--- src/rtl/moo_do_unpack_if.sv ---
// moo_do_unpack_if: 32-bit word stream from the unpack stage to the host bus
//   dout      word data, big-endian within the block
//   dout_be   byte enables, bit 3 covers dout[31:24]
//   dout_vld  word valid
//   dout_lst  final word of the final block
//   dout_rdy  downstream accepts the word
interface moo_do_unpack_if;
   logic [31:0] dout;
   logic [3:0]  dout_be;
   logic        dout_vld;
   logic        dout_lst;
   logic        dout_rdy;
   modport master (output dout, dout_be, dout_vld, dout_lst, input dout_rdy);
   modport slave  (input dout, dout_be, dout_vld, dout_lst, output dout_rdy);
endinterface

--- src/rtl/moo_do_unpack.sv ---
// moo_do_unpack: captures one 128-bit moo result and streams it as masked 32-bit words
//   clk, rst_n          clock, async active-low reset
//   clr_core            sync clear of the whole stage
//   do_sel              0 ecb_do, 1 xfb_do, 2 mac_do, 3 zero block
//   ecb_do/xfb_do/mac_do  candidate result blocks
//   moo_do_vld/rdy      block handshake with moo
//   blk_lst, blk_bytes  final-block flag and its byte count (0 means 16)
//   blk_cnt             blocks fully delivered, wraps
//   dout_if             outgoing word stream
module moo_do_unpack (
   input  logic          clk,
   input  logic          rst_n,
   input  logic          clr_core,
   input  logic [1:0]    do_sel,
   input  logic [127:0]  ecb_do,
   input  logic [127:0]  xfb_do,
   input  logic [127:0]  mac_do,
   input  logic          moo_do_vld,
   output logic          moo_do_rdy,
   input  logic          blk_lst,
   input  logic [3:0]    blk_bytes,
   output logic [15:0]   blk_cnt,
   moo_do_unpack_if.master dout_if
);
   typedef enum logic {IDLE, SEND} state_t;
   state_t state, state_d;
   logic [127:0] blk_q, blk_sel;
   logic [1:0]   wptr, nw_m1;
   logic [3:0]   lmask, bm1, be;
   logic [31:0]  word;
   logic         lst_q, send, fin, acc, done, cap;
   // bytes-minus-one: 0 wraps to 15, so the 16-byte case falls out naturally
   assign bm1 = blk_bytes - 4'd1;
   always_comb begin
      blk_sel    = do_sel == 2'd0 ? ecb_do : do_sel == 2'd1 ? xfb_do : do_sel == 2'd2 ? mac_do : '0;
      send       = state == SEND;
      fin        = wptr == nw_m1;
      acc        = send & dout_if.dout_rdy;
      done       = acc & fin;
      // combinational through dout_rdy so a new block loads on the final-word accept
      moo_do_rdy = ~clr_core & (~send | done);
      cap        = moo_do_vld & moo_do_rdy;
      word       = wptr == 2'd0 ? blk_q[127:96] : wptr == 2'd1 ? blk_q[95:64] :
                   wptr == 2'd2 ? blk_q[63:32] : blk_q[31:0];
      be         = send ? (fin ? lmask : 4'hF) : 4'h0;
   end
   always_comb begin
      state_d = state;
      if (clr_core) state_d = IDLE;
      else if (cap) state_d = SEND;
      else if (done) state_d = IDLE;
   end
   always_ff @(posedge clk or negedge rst_n)
      if (!rst_n) state <= IDLE;
      else state <= state_d;
   always_ff @(posedge clk or negedge rst_n)
      if (!rst_n) begin
         blk_q   <= '0;
         wptr    <= '0;
         nw_m1   <= '0;
         lmask   <= '0;
         lst_q   <= 1'b0;
         blk_cnt <= '0;
      end else if (clr_core) begin
         blk_q   <= '0;
         wptr    <= '0;
         nw_m1   <= '0;
         lmask   <= '0;
         lst_q   <= 1'b0;
         blk_cnt <= '0;
      end else begin
         if (done) blk_cnt <= blk_cnt + 16'd1;
         if (cap) begin
            blk_q <= blk_sel;
            lst_q <= blk_lst;
            wptr  <= '0;
            nw_m1 <= blk_lst ? bm1[3:2] : 2'd3;
            // top (bm1[1:0]+1) byte lanes enabled on the final word
            lmask <= blk_lst ? 4'hF << (2'd3 - bm1[1:0]) : 4'hF;
         end else if (acc & ~fin) wptr <= wptr + 2'd1;
      end
   assign dout_if.dout     = word & {{8{be[3]}}, {8{be[2]}}, {8{be[1]}}, {8{be[0]}}};
   assign dout_if.dout_be  = be;
   assign dout_if.dout_vld = send;
   assign dout_if.dout_lst = send & lst_q & fin;
endmodule

--- src/flat_wrapper.sv ---
// flat-port wrapper written by rule: the top's interface ports become plain ports
module moo_do_unpack_flat 
  (clk, rst_n, clr_core, do_sel, ecb_do, xfb_do, mac_do, moo_do_vld, moo_do_rdy, blk_lst, blk_bytes, blk_cnt, dout_if_dout, dout_if_dout_be, dout_if_dout_vld, dout_if_dout_lst, dout_if_dout_rdy);
  moo_do_unpack_if dout_if_i ();
  input  logic clk;
  input  logic rst_n;
  input  logic clr_core;
  input  logic [1:0] do_sel;
  input  logic [127:0] ecb_do;
  input  logic [127:0] xfb_do;
  input  logic [127:0] mac_do;
  input  logic moo_do_vld;
  output logic moo_do_rdy;
  input  logic blk_lst;
  input  logic [3:0] blk_bytes;
  output logic [15:0] blk_cnt;
  output wire logic [$bits(dout_if_i.dout)-1:0] dout_if_dout;
  output wire logic [$bits(dout_if_i.dout_be)-1:0] dout_if_dout_be;
  output wire logic [$bits(dout_if_i.dout_vld)-1:0] dout_if_dout_vld;
  output wire logic [$bits(dout_if_i.dout_lst)-1:0] dout_if_dout_lst;
  input wire logic [$bits(dout_if_i.dout_rdy)-1:0] dout_if_dout_rdy;
  assign dout_if_dout = dout_if_i.dout;
  assign dout_if_dout_be = dout_if_i.dout_be;
  assign dout_if_dout_vld = dout_if_i.dout_vld;
  assign dout_if_dout_lst = dout_if_i.dout_lst;
  assign dout_if_i.dout_rdy = dout_if_dout_rdy;
  moo_do_unpack u_core (.clk(clk), .rst_n(rst_n), .clr_core(clr_core), .do_sel(do_sel), .ecb_do(ecb_do), .xfb_do(xfb_do), .mac_do(mac_do), .moo_do_vld(moo_do_vld), .moo_do_rdy(moo_do_rdy), .blk_lst(blk_lst), .blk_bytes(blk_bytes), .blk_cnt(blk_cnt), .dout_if(dout_if_i));
endmodule
--- config.mk ---
export PLATFORM = asap7
export DESIGN_NAME = moo_do_unpack_flat
export DESIGN_NICKNAME = d
export VERILOG_FILES = /design/src/rtl/moo_do_unpack_if.sv /design/src/rtl/moo_do_unpack.sv /design/src/flat_wrapper.sv
export SDC_FILE = /design/constraint.sdc
export NUM_CORES = 1
export LEC_CHECK = 0
export BUFFER_PORTS_ARGS = -buffer_cell BUFx3_ASAP7_75t_R
export CAP_MARGIN = 5
export CORE_MARGIN = 1
export CORE_UTILIZATION = 35
export CORNER = BC
export DETAILED_ROUTE_END_ITERATION = 12
export GPL_TIMING_DRIVEN = 1
export PLACE_DENSITY = 0.67
export SETUP_SLACK_MARGIN = 5.0
export SYNTH_ARGS = -nofsm -noshare
export SYNTH_HDL_FRONTEND = slang
export SYNTH_SLANG_ARGS = --single-unit
--- constraint.sdc ---
# times in ps, capacitances in fF
create_clock -name clk -period 230 [get_ports clk]
set_clock_uncertainty 15 [all_clocks]
set_input_delay 11.5 -clock clk [delete_from_list [all_inputs] [get_ports clk]]
set_output_delay 11.5 -clock clk [all_outputs]
set_load 3 [all_outputs]
Word level (Yosys, flattened, before mapping)
Index checks and enable logic that the tools add are counted.
{ "word_totals": {"reg_bits": 154, "wordCells": 61, "input_bits": 396, "output_inout_bits": 55} }
{ "op_classes": {"mux": 26, "addsub": 4, "n_shift": 1, "eq_ne": 5, "reduce_logical": 6, "n_bitwise": 12} }
{ "op_table": {"columns": ["operator", "n"], "rows": [
  ["128-bit 2-to-1 mux", 5],
  ["32-bit 2-to-1 mux", 3],
  ["32-bit AND", 1],
  ["16-bit 2-to-1 mux", 2],
  ["4-bit 2-to-1 mux", 5],
  ["16-bit by 1-bit adder with 16-bit output (second input constant)", 1],
  ["2-bit 2-to-1 mux", 6],
  ["1-bit AND", 7],
  ["3-bit nonzero test", 2],
  ["1-bit 2-to-1 mux", 5],
  ["2-bit by 1-bit == test with 1-bit output (second input constant)", 2],
  ["2-bit == test (second input constant)", 2],
  ["2-bit logical NOT", 2],
  ["2-bit nonzero test", 2],
  ["4-bit by 2-bit left shift with 4-bit output (first input constant)", 1],
  ["4-bit by 1-bit subtractor with 4-bit output (second input constant)", 1],
  ["1-bit inverter", 3],
  ["2-bit by 1-bit adder with 2-bit output (second input constant)", 1],
  ["2-bit == test", 1],
  ["2-bit subtractor (first input constant)", 1],
  ["1-bit OR", 1]
]} }

Longest topological paths before layout
{ "depth": {"depth_word": 7, "depth_mapped": 7, "ltp_nobuf": 4} }

Worst setup path after synthesis
No wires, ideal clock.
{ "synth_timing": {"kind": "flip-flop to flip-flop", "start": "reg u_core.wptr[1]", "end": "reg u_core.blk_q[0]", "arrival_time_ps": 186.3, "t_required_ps": 200.3, "n_path_buf": 3, "setup_time_ps": 14.7, "synth_period_minus_slack_ps": 216.0, "path_slack_ps": 14.0, "stages_incl_launch_ff": 8, "path_cell_list": "DFFASRHQNx1 > BUFx6f > XNOR2x2 > AND4x1 > OA211x2 > BUFx4f > BUFx2 > AO22x2"} }
{ "synth_between": {"elab_chain_len": 6} }
{ "synth_lines": {"columns": ["item", "line_no", "rtl"], "rows": [
  ["start: declaration", "moo_do_unpack.sv:28", "logic [1:0] wptr, nw_m1;"],
  ["start signal: assignment", "moo_do_unpack.sv:80", "end else if (acc & ~fin) wptr <= wptr + 2'd1;"],
  ["2-bit == test", "moo_do_unpack.sv:37", "fin = wptr == nw_m1;"],
  ["1-bit AND", "moo_do_unpack.sv:39", "done = acc & fin;"],
  ["1-bit OR", "moo_do_unpack.sv:41", "moo_do_rdy = ~clr_core & (~send | done);"],
  ["1-bit AND", "moo_do_unpack.sv:41", null],
  ["1-bit AND", "moo_do_unpack.sv:42", "cap = moo_do_vld & moo_do_rdy;"],
  ["2-bit nonzero test (no line)", null, null],
  ["end signal: assignment", "moo_do_unpack.sv:74", "blk_q <= blk_sel;"],
  ["end: declaration", "moo_do_unpack.sv:27", "logic [127:0] blk_q, blk_sel;"]
]} }
Every way passes these cells.
A chain may end at the register's enable or synchronous reset.

Worst setup path in the final report
{ "layout_timing": {"start": "reg u_core.wptr[0]", "end": "out dout_if_dout[14]"} }
{ "layout_between": {"elab_chain_len": 5, "word_cells_on_any_way": 10, "cone_classes": "3 x eq/ne; 5 x mux; 1 x bitwise; 1 x reduce/logical"} }
{ "layout_lines": {"columns": ["item", "line_no", "rtl"], "rows": [
  ["2-bit == test", "moo_do_unpack.sv:44", "wptr == 2'd2 ? blk_q[63:32] : blk_q[31:0];"],
  ["32-bit 2-to-1 mux", "moo_do_unpack.sv:44", null],
  ["32-bit 2-to-1 mux (2 in a row)", "moo_do_unpack.sv:43", "word = wptr == 2'd0 ? blk_q[127:96] : wptr == 2'd1 ? blk_q[95:64] :"],
  ["32-bit AND *", "moo_do_unpack.sv:82", "assign dout_if.dout = word & {{8{be[3]}}, {8{be[2]}}, {8{be[1]}}, {8{be[0]}}};"],
  ["end: declaration", "flat_wrapper.sv:17", "output wire logic [$bits(dout_if_i.dout)-1:0] dout_if_dout;"]
]} }
Mark *: on every way between the ends. The rest lies on a longest branch, timed or not.

==> out/results.txt <==
Post-synth top flop: DFFASRHQNx1
Port bufs: 450
HP Class: in2reg
Die H: 23.4 um
Synthesized instance count: 1204
Routed length on M4: 795 um
Critical Path Max Stage Delay: 42 ps
PwrDens: 11200 mW/mm^2
Worst-path clk slew: 11 ps
Crit path time final: 265 ps
Routing usage on M3: 24.5%
Post-route ant nets: 0
Buf/Inv on CP: 4
Filler cell count: 2022
Final Hold Violating Endpoints: 8
Most used routing layer: M2
Most used cell, CP: BUFx6f
Gr ovfl total: 0
Design area: 289 um^2
Area Overhead vs Synth: 80.5%
Final WL: 6470 um
F_max: 3770 MHz
Nets@finish: 3055
First-pass GRT wire length: 8620 um
Setup violators final: 168
Die X: 23.4 um
CP required: 204 ps
Vias per Instance: 6.72
Sink Count: 154
Detailed Place HPWL: 4080 um
Synth async-reset ratio: 100%
Slew @ Worst Pin: 183 ps
Max-Cap Viols: 0
Crit path kind: reg2out
Max Transition Viols Final: 0
Die area: 547 um^2
TritonCTS Buffers: 17
Maximum buffer depth of the clock tree: 2
Global Route M4 Usage: 4.98%
Wl on M2: 2130 um
Routing usage on M2: 26.9%
Dpl cell area: 208 um^2
H-Tree Depth: 4
Yosys reg bits: 154
DRC: 0
Row count: 78
Via count: 19000
Total Power: 0.00324 W
Register area share after synthesis: 36.4%
Syn Std Cell Area: 160 um^2
Clock insertion delay at the later pin of the skew report: 61 ps
Antenna cells: 0
Critical-path maximum fanout: 11
Routed length per instance: 2.29 um
Starting Density: 35.7%
Share of cells above drive strength 1: 68.4%
CP arrival: 239 ps
Final TNS setup: -2954 ps
Max-slew headroom: 42.7%
Hold_ws: -1.53 ps
Unrepaired setup endpoints after global routing: yes
Yosys warnings: 1
DR WL M3: 3210 um
Iteration-0 DRC count of the detailed router: 388
TritonCTS clock tree: built
Placer Congestion: 0.578
Critical path's top delay family: buffers and inverters
Crit-path cells: BUFx6f, BUFx6f, BUFx12f, NAND2x1, OA211x2, OA21x2, BUFx6f
Crit-path slowest cell: DFFASRHQNx1
GRT Overall Usage: 12.4%
Setup crit end kind: output port
Worst VDD drop: 8.35 mV
Mean cell area of the mapped netlist: 0.133 um^2
Violated checks: hold timing, setup timing
Vias in the first global route: 15900
Clock root buffer: BUFx8
Leakage Power: 174 nW
Status: finished with violations
Worst setup SP type: flip-flop
Core area: 449 um^2
Ports: 451
Distinct cells, synth: 35
Period utilization: 115%
Largest net degree at the start of global routing: 58
Drt first pass iters: 4
Worst Slack Setup Final: -35.1 ps
-- worst paths after layout --
path | startpoint | end | slack [ps] | cells past startpoint
min in group asynchronous | rst_n | u_core.blk_q[55] | 1 | 6
setup reg to reg | u_core.wptr[0] | u_core.blk_q[64] | -22 | 9
max in group asynchronous | rst_n | u_core.blk_q[84] | 114 | 7
hold / removal | mac_do[55] | u_core.blk_q[55] | -2 | 6
setup / recovery | u_core.wptr[0] | dout_if_dout[14] | -35 | 7
hold reg to reg | u_core.lmask[2] | u_core.lmask[2] | 27 | 1
-- timing repair --
action | CTS | global route
pin swaps | 121 | 37
setup endpoints to repair | 166 | 183
hold buffers | 399 | 434
endpoints found under the hold margin | 305 | 134
setup buffers | 28 | 13
gates cloned | 32 | 2
resized for setup | 151 | 33
-- state kept, by name, indices dropped and copies added (netlist names) --
| register | count |
|---|---|
| u_core.blk_cnt | 16 |
| u_core.blk_q | 128 |
| u_core.dout_if.dout_vld | 1 |
| u_core.lmask | 4 |
| u_core.lst_q | 1 |
| u_core.nw_m1 | 2 |
| u_core.wptr | 2 |
-- cells in the final DEF (no fill, tap or decap), types with 3 or more instances in the layout --
master       count
OR3x1            6
AOI21x1          6
OA211x2         71
INVx1          154
BUFx6f          69
OR4x1            8
NAND2x2          7
NAND2x1         59
OAI21x1          5
BUFx12f         23
BUFx3          460
AO22x2         127
OA21x2          39
AND2x2         133
AND5x1           7
OR2x2            5
BUFx16f         16
AO22x1         126
AND3x1           7
BUFx2          836
AO21x1         137
INVx2            3
BUFx4f           7
TIEHIx1        154
XNOR2x2          6
OR5x1            4
DFFASRHQNx1    154
NOR2x1           5
BUFx12           3
INVx4            5
OAI22x1          3
-- cells in the mapped netlist, types with 3 or more instances --
master         n  area (um^2)
OR4x1          8        0.816
OR3x1          7        0.612
AO21x1       137         12.0
AO22x2       110         16.0
OA21x2        38         3.88
OAI21x1        5        0.583
AND3x1         7        0.612
DFFASRHQNx1  154         58.4
OA211x2       71         8.28
AND2x2       134         11.7
AND5x1         7        0.816
OR2x2          5        0.437
INVx1        157         6.87
NAND2x1       66         5.77
AOI21x1        5        0.583
AO22x1       143         18.8
OR5x1          4        0.467
BUFx3         12         1.05
XNOR2x2        6        0.962
BUFx2         95         6.93
NOR2x1         6        0.525
OAI22x1        3        0.437
BUFx4f         5        0.583
-- metal layers --
metal,part of all wire [%],vias to the layer above
M1,-,7035
M2,33,10000
M3,50,1635
M4,12,305
M5,5.2,0
M6,0,0
M7,0,-
-- cells by family after synthesis --
family                    synth area share, %
AOI/OAI and AO/OA                        38.8
xor gates and xnor gates                 1.02
buffers and inverters                    9.85
DFF                                      36.4
other                                  0.0273
and+or+nand+nor                          13.9
-- cell type report --
cell class	count	area, um^2	share of cell area (%)
inverters	158	7.06	2.44
repair buffers	1394	118	40.8
flip-flops and latches	154	58.4	20.2
clock inverters	8	0.904	0.313
clock buffers	23	6.33	2.19
tie cells	154	6.74	2.33
well taps	156	4.55	1.57
multi-input cells	780	87.1	30.1
-- tightest hold or removal path, cell delays in order --
cell	delay, ps
BUFx2	11
BUFx3	11
BUFx2	12
AO22x1	15
BUFx2	13
AO22x2	13
-- where the power goes --
part | switching, W | internal [W]
clock | 0.000470 | 0.000801
sequential | 0.0000328 | 0.000682
combinational | 0.000471 | 0.000786
total | 0.000974 | 0.00227
-- metrics by stage --
stage | util (%) | hold slack [ps] | std cells | setup WS [ps]
after floorplan | - | -20.4 | 1357 | 14.0
after global placement | 46.2 | 2.46 | 1899 | 2.81
after detailed placement | 46.2 | 2.74 | 1899 | 0.965
after CTS | 57.0 | -34.2 | 2389 | -29.9
after global routing | 64.4 | -1.06 | 2827 | -37.4
final | 64.4 | -1.53 | 2827 | -35.1
Power figures use the tool's default switching activity.
